$ cat src/rtl/spu_fetch_pkg.sv
// Shared types and constants for the SPU dual-issue fetch stage.
package spu_fetch_pkg;

  // Widest fetch PC any instance may use; narrower instances zero-extend into entries.
  localparam int unsigned FETCH_PC_BITS = 32;
  localparam int unsigned INSTR_BITS    = 32;
  localparam int unsigned PAIR_BYTES    = 8;

  localparam logic [INSTR_BITS-1:0] NOP_INSTR = 32'h4020_0000;

  // One buffered instruction pair and the byte address of its first word.
  typedef struct packed {
    logic [FETCH_PC_BITS-1:0] pc;
    logic [INSTR_BITS-1:0]    instr1;
    logic [INSTR_BITS-1:0]    instr2;
  } fetch_entry_t;

endpackage

$ cat src/rtl/fetch_pair_fifo.sv
// Synchronous FIFO of instruction pairs.
// Ports: clk, rst_n (sync, active-low), flush (empties the FIFO, wins over
// push/pop), push/push_data, pop, head (entry at the read pointer), count, empty.
// Push and pop may coincide when full or empty; push while full without pop is illegal.
module fetch_pair_fifo
  import spu_fetch_pkg::*;
#(
  parameter int unsigned DEPTH = 4
) (
  input  logic                       clk,
  input  logic                       rst_n,
  input  logic                       flush,
  input  logic                       push,
  input  fetch_entry_t               push_data,
  input  logic                       pop,
  output fetch_entry_t               head,
  output logic [$clog2(DEPTH+1)-1:0] count,
  output logic                       empty
);

  localparam int unsigned AW = (DEPTH > 1) ? $clog2(DEPTH) : 1;
  localparam int unsigned CW = $clog2(DEPTH + 1);

  fetch_entry_t    mem [DEPTH];
  logic [AW-1:0]   wr_ptr;
  logic [AW-1:0]   rd_ptr;
  logic [CW-1:0]   cnt;
  logic            full;
  logic            do_push;
  logic            do_pop;

  // Pop only real data; a push is accepted when a slot is free or one frees this cycle.
  always_comb begin
    full    = (cnt == CW'(DEPTH));
    empty   = (cnt == '0);
    do_pop  = pop & ~empty;
    do_push = push & (~full | do_pop);
    head    = mem[rd_ptr];
    count   = cnt;
  end

  // Pointer and occupancy state; pointers wrap naturally since DEPTH is a power of 2.
  always_ff @(posedge clk) begin
    if (!rst_n || flush) begin
      wr_ptr <= '0;
      rd_ptr <= '0;
      cnt    <= '0;
    end else begin
      if (do_push) wr_ptr <= wr_ptr + AW'(1);
      if (do_pop)  rd_ptr <= rd_ptr + AW'(1);
      cnt <= cnt + CW'(do_push) - CW'(do_pop);
    end
  end

  // Storage array, no reset needed.
  always_ff @(posedge clk) begin
    if (rst_n && !flush && do_push) mem[wr_ptr] <= push_data;
  end

  // Credit logic upstream must make overflow impossible.
  always @(posedge clk) begin
    if (rst_n && !flush) begin
      assert (!(push && full && !pop))
        else $error("fetch_pair_fifo: push while full");
    end
  end

endmodule

$ cat src/rtl/instruction_fetch.sv
// Dual-issue fetch stage: writer side of the IF/ID register.
// Ports:
//   clk, rst_n          clock and synchronous active-low reset
//   ls_req/ls_addr      pair read request to local store (addr 8-byte aligned)
//   ls_gnt              request accepted this cycle
//   ls_rvalid/ls_rdata  in-order read response, [63:32] = word at addr
//   branch_taken/target redirect from execute, overrides everything this cycle
//   stall               IF/ID cannot accept this cycle
//   PC_adderOut         pair PC + 8; instruction1/2 the pair; fetch_valid qualifies them
// PCbitsize must not exceed FETCH_PC_BITS.
module instruction_fetch
  import spu_fetch_pkg::*;
#(
  parameter int unsigned          PCbitsize  = 32,
  parameter int unsigned          FIFO_DEPTH = 4,
  parameter logic [PCbitsize-1:0] RESET_PC   = '0
) (
  input  logic                 clk,
  input  logic                 rst_n,
  output logic                 ls_req,
  output logic [PCbitsize-1:0] ls_addr,
  input  logic                 ls_gnt,
  input  logic                 ls_rvalid,
  input  logic [63:0]          ls_rdata,
  input  logic                 branch_taken,
  input  logic [PCbitsize-1:0] branch_target,
  input  logic                 stall,
  output logic [PCbitsize-1:0] PC_adderOut,
  output logic [31:0]          instruction1,
  output logic [31:0]          instruction2,
  output logic                 fetch_valid
);

  localparam int unsigned CW = $clog2(FIFO_DEPTH + 1);
  localparam int unsigned SW = CW + 1;

  logic [PCbitsize-1:0] fetch_pc;
  logic [PCbitsize-1:0] push_pc;
  logic [PCbitsize-1:0] redirect_pc;
  logic [CW-1:0]        outstanding;
  logic [CW-1:0]        outstanding_nxt;
  logic [CW-1:0]        drop_cnt;
  logic [CW-1:0]        occupancy;
  logic                 nop_first;
  logic                 grant;
  logic                 drop_rsp;
  logic                 push;
  logic                 pop;
  logic                 fifo_empty;
  fetch_entry_t         push_entry;
  fetch_entry_t         head;
  logic                 unused_target_bits;

  // Byte-lane bits of the target are meaningless for word fetch.
  assign unused_target_bits = ^branch_target[1:0];

  fetch_pair_fifo #(.DEPTH(FIFO_DEPTH)) u_fifo (
    .clk       (clk),
    .rst_n     (rst_n),
    .flush     (branch_taken),
    .push      (push),
    .push_data (push_entry),
    .pop       (pop),
    .head      (head),
    .count     (occupancy),
    .empty     (fifo_empty)
  );

  // Credit, drop, push/pop and output steering.
  always_comb begin
    ls_req          = 1'b0;
    grant           = 1'b0;
    drop_rsp        = 1'b0;
    push            = 1'b0;
    pop             = 1'b0;
    fetch_valid     = 1'b0;
    PC_adderOut     = '0;
    instruction1    = '0;
    instruction2    = '0;
    redirect_pc     = {branch_target[PCbitsize-1:3], 3'b000};

    // Every in-flight read owns a FIFO slot, so the FIFO can never overflow.
    ls_req   = rst_n & ~branch_taken &
               ((SW'(occupancy) + SW'(outstanding)) < SW'(FIFO_DEPTH));
    ls_addr  = fetch_pc;
    grant    = ls_req & ls_gnt;

    drop_rsp = ls_rvalid & (drop_cnt != '0);
    push     = ls_rvalid & ~drop_rsp & ~branch_taken;
    outstanding_nxt = outstanding + CW'(grant) - CW'(ls_rvalid);

    push_entry.pc     = FETCH_PC_BITS'(push_pc);
    push_entry.instr1 = nop_first ? NOP_INSTR : ls_rdata[63:32];
    push_entry.instr2 = ls_rdata[31:0];

    fetch_valid = rst_n & ~fifo_empty & ~branch_taken;
    pop         = fetch_valid & ~stall;
    if (fetch_valid) begin
      PC_adderOut  = PCbitsize'(head.pc) + PCbitsize'(PAIR_BYTES);
      instruction1 = head.instr1;
      instruction2 = head.instr2;
    end
  end

  // PC, credit and redirect bookkeeping.
  always_ff @(posedge clk) begin
    if (!rst_n) begin
      fetch_pc    <= RESET_PC;
      push_pc     <= RESET_PC;
      outstanding <= '0;
      drop_cnt    <= '0;
      nop_first   <= 1'b0;
    end else begin
      outstanding <= outstanding_nxt;
      if (branch_taken) begin
        // Everything still in flight after this cycle belongs to the old path.
        fetch_pc  <= redirect_pc;
        push_pc   <= redirect_pc;
        drop_cnt  <= outstanding_nxt;
        nop_first <= branch_target[2];
      end else begin
        if (grant)    fetch_pc <= fetch_pc + PCbitsize'(PAIR_BYTES);
        if (drop_rsp) drop_cnt <= drop_cnt - CW'(1);
        if (push) begin
          push_pc   <= push_pc + PCbitsize'(PAIR_BYTES);
          nop_first <= 1'b0;
        end
      end
    end
  end

endmodule

$ cat config.mk
export PLATFORM = ihp-sg13g2
export DESIGN_NAME = instruction_fetch
export DESIGN_NICKNAME = d
export VERILOG_FILES = /design/src/rtl/spu_fetch_pkg.sv /design/src/rtl/fetch_pair_fifo.sv /design/src/rtl/instruction_fetch.sv
export SDC_FILE = /design/constraint.sdc
export NUM_CORES = 1
export LEC_CHECK = 0
export BUFFER_PORTS_ARGS = -buffer_cell sg13g2_buf_2
export CAP_MARGIN = 25
export CORE_MARGIN = 20
export CORE_UTILIZATION = 50
export DETAILED_ROUTE_END_ITERATION = 8
export GPL_TIMING_DRIVEN = 0
export PLACE_DENSITY = 0.82
export SYNTH_ARGS = -nofsm -noshare
export SYNTH_HDL_FRONTEND = slang
export SYNTH_SLANG_ARGS = --single-unit
$ cat constraint.sdc
create_clock -name clk -period 2 [get_ports clk]
set_clock_uncertainty 0.15 [all_clocks]
set_input_delay 0.4 -clock clk [delete_from_list [all_inputs] [get_ports clk]]
set_output_delay 0.4 -clock clk [all_outputs]
set_load 0.005 [all_outputs]
Yosys cells after proc, flatten, opt, wreduce, memory -nomap -nowiden

Memory sizes are Yosys's and may differ from the RTL's. A register that Yosys moved wholly into a read port is not among the register bits.
Index checks and enable logic that the tools add are counted.

Magnitude comparators: 1
$add $sub $neg: 11
Bitwise logic cells: 18
Reduce and logical (&&, ||, !) cells: 11
Eq/ne operators: 1
Mux-type cells: 16

Operators by type and width:

| operator                                            | number |
|---|---|
| two-way mux 32 bit                                  | 8 |
| adder 32 x 4 -> 32 bit (second input constant)      | 3 |
| bitwise AND 1 bit                                   | 11 |
| adder 3 x 1 -> 3 bit                                | 2 |
| two-way mux 3 bit                                   | 2 |
| NOT 1 bit                                           | 6 |
| nonzero test 2 bit                                  | 3 |
| subtractor 3 x 1 -> 3 bit                           | 2 |
| adder 2 x 1 -> 2 bit (second input constant)        | 2 |
| adder 3 x 3 -> 4 bit                                | 1 |
| < comparator 4 x 3 -> 1 bit (second input constant) | 1 |
| two-way mux 1 bit                                   | 4 |
| two-way mux 2 bit                                   | 2 |
| equality test 3 bit (second input constant)         | 1 |
| logical NOT 3 bit                                   | 1 |
| nonzero test 3 bit                                  | 1 |
| subtractor 3 x 1 -> 3 bit (second input constant)   | 1 |
| logical AND 1 bit                                   | 2 |
| logical NOT 1 bit                                   | 2 |
| OR reduction 2 bit                                  | 1 |
| logical OR 1 bit                                    | 1 |
| bitwise OR 1 bit                                    | 1 |

Register bits: 78
RAM bits: 384
Output and inout port bits: 130
Word-level logic and storage cells: 69
Memories kept: 1
Input bits: 102

Memory list:

| name       | words | bits a word | read ports | clocked after Yosys merged registers in | wr ports | RTL line              | source |
|---|---|---|---|---|---|---|---|
| u_fifo.mem | 4     | 96          | 1          | 1                                       | 1        | fetch_pair_fifo.sv:24 | `fetch_entry_t mem [DEPTH];` |

Logic depth before layout (Yosys ltp)

Gate-level depths: netlist of the first run.

Word-level depth: 11
Gate-level depth with buffers: 12
Mapped depth without buffers: 6

By module

Synthesis of the first run repeated with hierarchy kept, for this count alone.

Cell total of the unflattened synthesis: 1,729
Area, all modules: 41,353.5 um^2

By module, submodules not included:

| module            | instances | cells an instance | area an instance (um^2) |
|---|---|---|---|
| fetch_pair_fifo   | 1         | 993               | 31,619.5 |
| instruction_fetch | 1         | 736               | 9,734.0 |

Least setup slack after synthesis of the first run

Ideal clock, no wire load.

Kind: register -> output
Start: register with a tool-made name
End: output port instruction1[11]
Path buffers: 5
Arrival time: 1.331 ns
Path slack: 0.119 ns
Cell stages (with the launch flop): 8
Data required time: 1.450 ns
Cells stage by stage: dfrbpq_1 buf_8 buf_16 buf_16 buf_2 buf_1 mux4_1 and2_1

RTL lines:

| element          | RTL line                | source |
|---|---|---|
| end: declaration | instruction_fetch.sv:29 | `output logic [31:0] instruction1,` |

==> metrics.log, run 1 <==
[metrics] floorplan row count: 75
[metrics] Clock Sink Count: 446
[metrics] All-Layer GR Usage: 10.7%
[metrics] number of buffers inserted by port buffering: 219
[metrics] Critical Path End Type: output port
[metrics] number of global-route vias before repair: 17,510
[metrics] area of the core region: 0.0816 mm^2
[metrics] cts hold-fix bufs: 0
[metrics] reported leakage power: 2240 nW
[metrics] cell types with the largest area share after synthesis: sg13g2_dfrbpq_1, sg13g2_mux2_1, sg13g2_mux4_1, sg13g2_buf_8, sg13g2_and2_1
[metrics] slew of the pin with the lowest slew margin: 350 ps
[metrics] path type of the worst min-delay path: input port to flip-flop
[metrics] number of slew-limit violations in the final report: 0
[metrics] setup-violating endpoint count in the final report: 90
[metrics] router iterations before antenna repair: 5
[metrics] Final nets: 2,819
[metrics] CTS clk-pin slew, worst paths: 20 ps
[metrics] sum of buffers and inverters on the critical path: 7
[metrics] path type of the worst setup path: flip-flop to output port
[metrics] Req. time, crit path: 1450 ps
[metrics] x dimension of the die: 328 um
[metrics] timing-limited maximum frequency: 391 MHz
[metrics] via count: 16,658
[metrics] delay of the slowest critical-path stage: 280 ps
[metrics] violation count after the first detailed-route iteration: 951
[metrics] post-route cell area: 0.0532 mm^2
[metrics] Finished Layout Cells: 2,716
[metrics] final critical delay including setup and external delays: 2560 ps
[metrics] Most Frequent Cell on Critical Path: sg13g2_buf_16
[metrics] H-tree depth reported by CTS: 3
[metrics] Synth Register Bits: 446
[metrics] total power per unit cell area: 423 mW/mm^2
[metrics] Seq/Total Area, Yosys: 52.6%
[metrics] number of different library cells in the post-synthesis netlist: 39
[metrics] Avg Inst Size Synth: 23.1 um^2
[metrics] setup repair after global routing missed its margin: true
[metrics] number of antenna violations at the first check in global routing: 1
[metrics] Worst Path Max Fanout: 8
[metrics] placed cell count: 2,590
[metrics] WL final: 90,300 um
[metrics] count of unresolved DRC violations after routing: 0
[metrics] highest-delay cell along the critical path: sg13g2_mux4_1
[metrics] wire length of the first global-routing pass: 134,000 um
[metrics] clock network fraction of total power: 32.5%
[metrics] WL per Instance: 33.2 um
[metrics] Remaining Overflow, GRT: 0
[metrics] Post-synth top flop: sg13g2_dfrbpq_1
[metrics] violations in the final reports: setup timing
[metrics] CP Cell Sequence: buf_1 -> mux4_1 -> nand3_1 -> buf_4 -> buf_8 -> or3_1 -> buf_16 -> buf_16 -> buf_16 -> o21ai_1 -> a21oi_2 -> buf_2
[metrics] pins over their fanout limit: 0
[metrics] net load switching power: 3.70 mW
[metrics] portion of synthesized cell area occupied by the leading cell type: 52.6%
[metrics] flop2flop setup slack: 70 ps
[metrics] largest area contributor in the synthesized netlist: sg13g2_dfrbpq_1
[metrics] Netlist Area Pre-Place: 0.0415 mm^2
[metrics] reported max-cap violation count: 0
[metrics] number of inserted filler cells in the final layout: 3,572
[metrics] synthesized instance count: 1,800
[metrics] TritonCTS clock tree: done
[metrics] most frequent standard cell in the layout excluding fill and tap cells: sg13g2_tiehi
[metrics] kind of start point of the critical path: flip-flop
[metrics] pin count of the biggest net entering global routing: 9
[metrics] family of cells with the greatest summed delay on the critical path: buffers and inverters
[metrics] internal portion of total power: 18.8 mW
[metrics] buffer depth of the longest clock path: 3
[metrics] Synth warnings: 1
[metrics] most frequent cells in the layout: sg13g2_tiehi, sg13g2_dfrbpq_1, sg13g2_mux2_1
[metrics] starting density of the core: 50.9%
[metrics] die height: 328 um
[metrics] source-to-sink clock delay at the later pin of the worst-skew pair: 290 ps
[metrics] Slew headroom: 86.0%
[metrics] sequential share of power: 59.0%
[metrics] result of the run: finished, violations left
[metrics] relative area change from synthesis to final layout: 28.1%
[metrics] number of clock buffers inserted by TritonCTS: 65
[metrics] Hold Violations, Final: 0
[metrics] Final Cycle Share: 128%
[metrics] worst supply voltage drop on vdd: 0.0176 V
[metrics] Comb power frac: 8.5%
[metrics] count of antenna-violating nets left after detailed routing: 0
[metrics] cell area after placement: 0.0477 mm^2
[metrics] area of the die: 0.108 mm^2
[metrics] setup slack of the critical path after layout: -556 ps
[metrics] GP Congestion: 0.544
[metrics] I/O pin total: 232
[metrics] root buffer cell: sg13g2_buf_16
[metrics] number of vias per cell after detailed routing: 6.13
[metrics] Net Sw Frac: 16.4%
[metrics] detailed-placement wirelength estimate: 67,900 um
[metrics] number of diodes: 0
[metrics] ratio of cells with drive above 1 in the final layout: 20.6%
[metrics] arrival time of data at the critical path endpoint: 2010 ps
[metrics] number of tap instances: 0
area by class of cell:
| cell class | count | area [um^2] | share of cell area, % |
|---|---|---|---|
| clock buffer | 65 | 2950 | 5.54 |
| multi-input combinational | 1105 | 16900 | 31.8 |
| clock inverter | 1 | 7.26 | 0.0136 |
| timing repair buffer | 415 | 4940 | 9.28 |
| inverter | 27 | 152 | 0.286 |
| buffer | 205 | 3090 | 5.81 |
| tie | 452 | 3280 | 6.16 |
| sequential | 446 | 21900 | 41.1 |
worst register-to-register path, stage by stage, from the launching register on:
cell and delay [ps]:
sg13g2_dfrbpq_1 170, sg13g2_buf_1 210, sg13g2_and2_1 160, sg13g2_nand4_1 150
sg13g2_buf_2 120, sg13g2_buf_1 140, sg13g2_nor3_1 140, sg13g2_buf_2 100
sg13g2_buf_1 160, sg13g2_a21o_1 160, sg13g2_and4_1 150
timing repair:
action / CTS / global route
pin swaps: 64 / 33
gates cloned: 0 / 0
setup endpoints to repair: 329 / 295
setup buffers: 56 / 23
gates resized for setup: 271 / 53
cells by family after synthesis:
kind of cell           count (synthesis)  share of synthesized area, %
AO/OA/AOI/OAI                        163                          3.86
multiplexers                         476                          25.3
buffers and inverters                247                          6.94
flip-flops                           446                          52.6
AND/OR/NAND/NOR                      430                          10.1
XOR/XNOR                              36                          1.26
other                                  2                        0.0349
per-layer routing:
layer   routed length, um  vias to the layer above  share of wire (%)  track usage (%)
Metal5                  5                        -             0.0055                0
Metal4               3460                        2                3.8            0.325
Metal3              38000                      511                 42             16.3
Metal2              48800                     7831                 54             27.4
Metal1                  -                     8314                  -                -
power by group through the flow:
| stage | clock network (mW) | registers (mW) | logic (mW) |
|---|---|---|---|
| detailed placement | 0 | 13.4 | 1.79 |
| finish | 7.31 | 13.3 | 1.92 |
| global route | 7.65 | 13.3 | 2.06 |
| floorplan | 0 | 13.3 | 1.33 |
| global placement | 0 | 13.3 | 1.71 |
| CTS | 7.35 | 13.3 | 1.85 |
sequential cells by signal, indices dropped and copies added, names as in the netlist, named ones only:
signal and count:
push_pc 29, nop_first 1, outstanding 3, u_fifo.wr_ptr 2, ls_addr 29, u_fifo.count 3, u_fifo.rd_ptr 2, drop_cnt 3
u_fifo.mem 372
final timing paths:
kind,from,to,cells after the start
worst max-delay path,flip-flop,PC_adderOut[21],12
worst min-delay path,branch_target[12],ls_addr[12]$_SDFFE_PN0P_,3
worst max register to register,push_pc[3]$_SDFFE_PN0P_,push_pc[22]$_SDFFE_PN0P_,10
worst min register to register,u_fifo.mem[1][45]$_DFFE_PP_,u_fifo.mem[1][45]$_DFFE_PP_,1
cells in the mapped netlist, types with 7 or more instances:
cell / count
sg13g2_dfrbpq_1: 446
sg13g2_mux2_1: 383
sg13g2_buf_1: 98
sg13g2_mux4_1: 93
sg13g2_and2_1: 86
sg13g2_a21oi_1: 76
sg13g2_buf_2: 57
sg13g2_o21ai_1: 52
sg13g2_nor2_1: 50
sg13g2_nand2_1: 46
sg13g2_buf_8: 45
sg13g2_nor2b_1: 41
sg13g2_nand3_1: 39
sg13g2_nand4_1: 36
sg13g2_nor3_1: 29
sg13g2_inv_1: 26
sg13g2_and4_1: 23
sg13g2_xnor2_1: 23
sg13g2_nor4_1: 18
sg13g2_and3_1: 15
sg13g2_buf_4: 15
sg13g2_a22oi_1: 13
sg13g2_xor2_1: 13
sg13g2_or2_1: 12
sg13g2_a21o_1: 11
sg13g2_or3_1: 11
sg13g2_a221oi_1: 10
sg13g2_or4_1: 7
stage by stage:
step / TNS (ps) / setup slack, ps / utilization (%) / hold slack (ps) / power, mW
6_report: -25840 / -556 / 65.2 / 159 / 22.5
5_1_grt: -36580 / -678 / 65.2 / 121 / 23.1
4_1_cts: -21210 / -596 / 64.5 / 113 / 22.5
3_5_place_dp: -258040 / -1370 / 58.4 / 159 / 15.2
3_3_place_gp: -29700 / -563 / 57.3 / 158 / 15.1
2_1_floorplan: 0 / 119 / - / 148 / 14.6
No activity file was read; power rests on OpenSTA's default activity.
==> inputs of run 2 (changes only) <==
- CORE_ASPECT_RATIO: unset -> 0.7
- SETUP_SLACK_MARGIN: unset -> 0.2
==> metrics.log, run 2 (synthesis gave the netlist of run 1 again) <==
[metrics] count of antenna-violating nets left after detailed routing: 0 (unchanged)
[metrics] Critical Path End Type: output port
[metrics] violations in the final reports: setup timing
[metrics] number of diodes: 0 (unchanged)
[metrics] number of inserted filler cells in the final layout: 3,449 (-3.4%)
[metrics] number of clock buffers inserted by TritonCTS: 65 (unchanged)
[metrics] worst supply voltage drop on vdd: 0.00697 V (-60%)
[metrics] Final Cycle Share: 129% (+1.7 points)
[metrics] TritonCTS clock tree: done
[metrics] most frequent standard cell in the layout excluding fill and tap cells: sg13g2_tiehi
[metrics] Remaining Overflow, GRT: 0 (unchanged)
[metrics] WL final: 91,700 um (+1.6%)
[metrics] number of vias per cell after detailed routing: 6.06 (-1.3%)
[metrics] number of tap instances: 0 (unchanged)
[metrics] Top reg by flops: u_fifo.mem
[metrics] buffer depth of the longest clock path: 3 (unchanged)
[metrics] timing-limited maximum frequency: 386 MHz (-1.3%)
[metrics] startpoint of the worst register-to-register path: drop_cnt[0]$_SDFFE_PN0P_
[metrics] CP Cell Sequence: buf_8 -> buf_16 -> buf_8 -> mux4_1 -> buf_4 -> nand3_1 -> or3_1 -> buf_8 -> buf_16 -> buf_16 -> buf_16 -> o21ai_1 -> a21oi_1 -> buf_2
[metrics] final critical delay including setup and external delays: 2590 ps (+33.0 ps)
[metrics] router iterations before antenna repair: 4 (-1)
[metrics] source-to-sink clock delay at the later pin of the worst-skew pair: 290 ps (about the same)
[metrics] most frequent cells in the layout: sg13g2_tiehi, sg13g2_dfrbpq_1, sg13g2_mux2_1
[metrics] family of cells with the greatest summed delay on the critical path: buffers and inverters
[metrics] Final nets: 2,847 (+0.99%)
[metrics] root buffer cell: sg13g2_buf_16
[metrics] end point of the worst hold path: u_fifo.mem[0][52]$_DFFE_PP_
[metrics] GP Congestion: 0.514 (-5.7%)
[metrics] delay of the slowest critical-path stage: 250 ps (-30 ps)
[metrics] number of antenna violations at the first check in global routing: 0 (-1)
[metrics] pins over their fanout limit: 0 (unchanged)
[metrics] setup slack of the critical path after layout: -589 ps (-33.0 ps)
[metrics] number of instances on the worst hold path: 1 (-2)
[metrics] sum of buffers and inverters on the critical path: 9 (+2)
[metrics] All-Layer GR Usage: 10.6% (-0.092 points)
[metrics] die height: 281 um (-14%)
[metrics] setup repair after global routing missed its margin: true
[metrics] I/O pin total: 232 (unchanged)
[metrics] number of slew-limit violations in the final report: 0 (unchanged)
[metrics] WL per Instance: 33.4 um (+0.56%)
[metrics] post-route cell area: 0.0551 mm^2 (+3.5%)
[metrics] wire length of the first global-routing pass: 135,000 um (+0.54%)
[metrics] Req. time, crit path: 1450 ps (about the same)
[metrics] final core utilization: 67.2% (+2.0 points)
[metrics] via count: 16,619 (-0.23%)
[metrics] Register-to-Register Path Depth: 13 (+3)
[metrics] pre-CTS setup slack: -1350 ps (+24.9 ps)
[metrics] Most Frequent Cell on Critical Path: sg13g2_buf_16
[metrics] violation count after the first detailed-route iteration: 928 (-2.4%)
[metrics] Clock Sink Count: 446 (unchanged)
[metrics] detailed-placement wirelength estimate: 68,400 um (+0.73%)
[metrics] hold path startpoint: u_fifo.mem[0][52]$_DFFE_PP_
[metrics] slew of the pin with the lowest slew margin: 355 ps (+5.21 ps)
[metrics] number of global-route vias before repair: 17,531 (+0.12%)
[metrics] arrival time of data at the critical path endpoint: 2040 ps (+30 ps)
[metrics] area of the die: 0.108 mm^2 (+0.34%)
[metrics] cell area after placement: 0.0481 mm^2 (+0.97%)
[metrics] area of the core region: 0.0820 mm^2 (+0.38%)
[metrics] H-tree depth reported by CTS: 3 (unchanged)
[metrics] Slew headroom: 85.8% (-0.21 points)
[metrics] highest-delay cell along the critical path: sg13g2_mux4_1
[metrics] path type of the worst setup path: flip-flop to output port
[metrics] total power per unit cell area: 410 mW/mm^2 (-3.1%)
[metrics] max reg flops: 372 (unchanged)
[metrics] starting density of the core: 50.7% (-0.19 points)
[metrics] pin count of the biggest net entering global routing: 11 (+2)
[metrics] reported leakage power: 2210 nW (-1.3%)
[metrics] floorplan row count: 63 (-16%)
[metrics] relative area change from synthesis to final layout: 32.5%
[metrics] CTS clk-pin slew, worst paths: 30 ps (about the same)
[metrics] reported max-cap violation count: 0 (unchanged)
[metrics] R2R Path End: u_fifo.mem[2][94]$_DFFE_PP_
[metrics] result of the run: finished, violations left
[metrics] Hold Violations, Final: 0 (unchanged)
[metrics] x dimension of the die: 385 um (+17%)
[metrics] setup-violating endpoint count in the final report: 86 (-4.4%)
[metrics] count of unresolved DRC violations after routing: 0 (unchanged)
[metrics] kind of start point of the critical path: flip-flop
[metrics] number of buffers inserted by port buffering: 219 (unchanged)
[metrics] path type of the worst min-delay path: flip-flop to flip-flop
[metrics] Worst Path Max Fanout: 8 (unchanged)
[metrics] ratio of cells with drive above 1 in the final layout: 21.9% (+1.3 points)
[metrics] flop2flop setup slack: 200 ps (+130 ps)
==> run 2: through the flow <==
step           instances  hold WS [ps]  TNS, ps  total power, mW
3_5_place_dp        2589           159  -278010             15.2
3_3_place_gp        2469           158   -19270             15.0
4_1_cts             2708           102   -27300             22.5
6_report            2744           163   -27600             22.6
2_1_floorplan       2250           148        0             14.6
5_1_grt             2744          87.0   -38050             23.1
==> run 2: area by class of cell <==
cell class / count / area, um^2 / share of cell area [%]
repair buffers: 428 / 6060 / 11.0
clock buffers: 65 / 2950 / 5.36
clock inverters: 1 / 7.26 / 0.0132
plain buffers: 220 / 3820 / 6.94
inverters: 27 / 152 / 0.277
flip-flops and latches: 446 / 21900 / 39.7
multi-input cells: 1105 / 16900 / 30.7
tie cells: 452 / 3280 / 5.96
==> run 2: metal layers <==
metal   wire length [um]  vias up  share of wire, %  track usage (%)
Metal3             40700      463                44             17.6
Metal5               363        -              0.40            0.147
Metal2             47800     7788                52             25.2
Metal1                 -     8357                 -                -
Metal4              2810       11               3.1            0.232
==> run 2: what timing repair did <==
action / 4_1_cts / 5_1_grt
gates resized for setup: 290 / 132
setup endpoints to repair: 442 / 415
hold endpoints to repair: 0 / 0
setup buffers: 53 / 35
cloned: 0 / 0
pin swaps: 76 / 53
hold buffers: 0 / 0
==> run 2: how the worst max path moves through the flow <==
| stage | endpoint | slack, ps | cells after the start |
|---|---|---|---|
| after floorplan | PC_adderOut[30] | 180 | 9 |
| after global placement | instruction2[19] | -410 | 10 |
| after detailed placement | PC_adderOut[22] | -1350 | 15 |
| after CTS | PC_adderOut[22] | -600 | 15 |
| after global routing | PC_adderOut[22] | -710 | 15 |
| final | PC_adderOut[22] | -590 | 14 |
==> run 2: power by group <==
group,total (mW),internal [mW],switching (mW)
Combinational,1.96,1.10,0.865
Clock,7.32,4.72,2.59
Sequential,13.3,13.1,0.250
Total,22.6,18.9,3.71
==> inputs of run 3 (changes only) <==
- clock period: 2 -> 3.1 ns (I/O delays scaled with it)
==> metrics.log, run 3 (synthesis gave the netlist of run 1 again) <==
[metrics] relative area change from synthesis to final layout: 23.4%
[metrics] path type of the worst min-delay path: flip-flop to flip-flop
[metrics] kind of start point of the critical path: flip-flop
[metrics] Worst Path Max Fanout: 8 (unchanged)
[metrics] detailed-placement wirelength estimate: 68,500 um (about the same)
[metrics] family of cells with the greatest summed delay on the critical path: buffers and inverters
[metrics] setup repair after global routing missed its margin: true
[metrics] number of clock buffers inserted by TritonCTS: 65 (unchanged)
[metrics] Final nets: 2,781 (-2.3%)
[metrics] hold path startpoint: u_fifo.mem[0][52]$_DFFE_PP_
[metrics] CTS clk-pin slew, worst paths: 20 ps (about the same)
[metrics] total power: 14.5 mW (-36%)
[metrics] highest-delay cell along the critical path: sg13g2_mux4_1
[metrics] Register-to-Register Path Depth: 12 (-1)
[metrics] total negative slack: 0 ps (+27,600 ps)
[metrics] result of the run: completed
[metrics] area of the core region: 0.0820 mm^2 (unchanged)
[metrics] final core utilization: 62.6% (-4.6 points)
[metrics] starting density of the core: 50.7% (unchanged)
[metrics] storage element area: 0.0218 mm^2 (about the same)
[metrics] pre-CTS setup slack: -394 ps (+953 ps)
[metrics] post-route worst hold slack: 164 ps (+1.16 ps)
[metrics] count of unresolved DRC violations after routing: 0 (unchanged)
[metrics] via count: 16,227 (-2.4%)
[metrics] sum of buffers and inverters on the critical path: 7 (-2)
[metrics] pin count of the biggest net entering global routing: 9 (-2)
[metrics] number of buffers inserted by port buffering: 219 (unchanged)
[metrics] number of global-route vias before repair: 17,289 (-1.4%)
[metrics] WL per Instance: 32.9 um (-1.7%)
[metrics] end point of the worst hold path: u_fifo.mem[0][52]$_DFFE_PP_
[metrics] arrival time of data at the critical path endpoint: 2070 ps (+30 ps)
[metrics] Final Cycle Share: 91.6%
[metrics] number of tap instances: 0 (unchanged)
[metrics] number of vias per cell after detailed routing: 6.06 (about the same)
[metrics] final critical delay including setup and external delays: 2840 ps
[metrics] setup-violating endpoint count in the final report: 0 (-100%)
[metrics] pins over their fanout limit: 0 (unchanged)
[metrics] WL final: 88,000 um (-4.0%)
[metrics] Req. time, crit path: 2330 ps (+880 ps)
[metrics] flop2flop setup slack: 550 ps (+350 ps)
[metrics] number of slew-limit violations in the final report: 0 (unchanged)
[metrics] die height: 281 um (unchanged)
[metrics] source-to-sink clock delay at the later pin of the worst-skew pair: 280 ps (about the same)
[metrics] TritonCTS clock tree: done
[metrics] area occupied by multi-input gates: 0.0169 mm^2 (-0.43%)
[metrics] Critical Path End Type: output port
[metrics] Top reg by flops: u_fifo.mem
[metrics] violation count after the first detailed-route iteration: 952 (+2.6%)
[metrics] startpoint of the worst register-to-register path: drop_cnt[2]$_SDFFE_PN0P_
[metrics] timing-limited maximum frequency: 352 MHz
[metrics] setup slack of the critical path after layout: 261 ps (+849 ps)
[metrics] wire length of the first global-routing pass: 131,000 um (-2.6%)
[metrics] router iterations before antenna repair: 5 (+1)
[metrics] path type of the worst setup path: flip-flop to output port
[metrics] x dimension of the die: 385 um (unchanged)
[metrics] slew of the pin with the lowest slew margin: 479 ps (+124 ps)
[metrics] area of the die: 0.108 mm^2 (unchanged)
[metrics] Clock Sink Count: 446 (unchanged)
[metrics] count of antenna-violating nets left after detailed routing: 0 (unchanged)
[metrics] total power per unit cell area: 283 mW/mm^2 (-31%)
[metrics] Slew headroom: 80.9% (-4.9 points)
[metrics] root buffer cell: sg13g2_buf_16
[metrics] GP Congestion: 0.519 (+0.99%)
[metrics] worst supply voltage drop on vdd: 0.00553 V (-21%)
[metrics] Most Frequent Cell on Critical Path: sg13g2_buf_2
[metrics] All-Layer GR Usage: 10.3% (-0.35 points)
[metrics] ratio of cells with drive above 1 in the final layout: 17.6% (-4.4 points)
[metrics] Hold Violations, Final: 0 (unchanged)
[metrics] R2R Path End: u_fifo.mem[2][83]$_DFFE_PP_
[metrics] floorplan row count: 63 (unchanged)
[metrics] CP Cell Sequence: buf_8 -> buf_16 -> buf_16 -> buf_4 -> mux4_1 -> buf_2 -> nand4_1 -> nor4_2 -> buf_2 -> nand2_1 -> mux2_1 -> buf_2
[metrics] number of inserted filler cells in the final layout: 3,766 (+9.2%)
[metrics] Remaining Overflow, GRT: 0 (unchanged)
[metrics] H-tree depth reported by CTS: 3 (unchanged)
[metrics] reported leakage power: 2310 nW (+4.5%)
[metrics] reported max-cap violation count: 0 (unchanged)
[metrics] most frequent cells in the layout: sg13g2_dfrbpq_1, sg13g2_tiehi, sg13g2_mux2_1
[metrics] max reg flops: 372 (unchanged)
[metrics] buffer depth of the longest clock path: 3 (unchanged)
[metrics] I/O pin total: 232 (unchanged)
[metrics] delay of the slowest critical-path stage: 220 ps (-30 ps)
[metrics] number of antenna violations at the first check in global routing: 0 (unchanged)
[metrics] number of diodes: 0 (unchanged)
[metrics] number of instances on the worst hold path: 1 (unchanged)
[run 3: cell count changes in the layout (fill, tap and decap cells not counted), moves of 7 or more]
cell            change
sg13g2_buf_1       +44
sg13g2_a21oi_2      +7
sg13g2_and2_2      -12
sg13g2_and2_1      +12
sg13g2_buf_8       -25
sg13g2_a21oi_1      -7
sg13g2_buf_4       -15
sg13g2_buf_16      -71
[run 3: repair_timing]
action | in CTS | in global routing
setup buffers | 12 | 10
hold buffers | 0 | 0
gates resized for setup | 69 | 21
setup endpoints to repair | 84 | 39
pin swaps | 8 | 17
[run 3: cell type report]
cell class	instances	area share, %
Sequential cell	446	42.6
Tie cell	452	6.40
Multi-Input combinational cell	1105	32.9
Inverter	27	0.290
Buffer	220	5.44
Timing Repair Buffer	362	6.63
Clock buffer	65	5.75
Clock inverter	1	0.0142
[run 3: worst max-delay path by stage]
stage,start,end,depth (start not counted)
floorplan,rst_n,instruction1[10],9
global placement,rst_n,instruction1[3],10
detailed placement,rst_n,instruction1[19],13
CTS,flip-flop,PC_adderOut[27],14
global route,flip-flop,PC_adderOut[19],12
finish,flip-flop,PC_adderOut[19],12
[run 3: per-stage QoR]
| stage | instance area [um^2] | cells |
|---|---|---|
| 4_1_cts | 51000 | 2668 |
| 3_5_place_dp | 47700 | 2590 |
| 5_1_grt | 51300 | 2678 |
| 2_1_floorplan | 44800 | 2250 |
| 6_report | 51300 | 2678 |
| 3_3_place_gp | 46800 | 2469 |
[run 3: power by group]
group | total (mW) | switching [mW] | internal (mW)
Clock | 4.72 | 1.67 | 3.05
Sequential | 8.58 | 0.155 | 8.42
Combinational | 1.20 | 0.528 | 0.670
Total | 14.5 | 2.35 | 12.1
[run 3: routing by layer]
metal / global-route usage (%) / wire, um / up-vias / part of all wire [%]
Metal1: - / - / 8225 / -
Metal2: 25.1 / 47600 / 7560 / 54
Metal3: 16.7 / 38100 / 414 / 43
Metal4: 0.116 / 2110 / 28 / 2.4
Metal5: 0 / 210 / - / 0.24
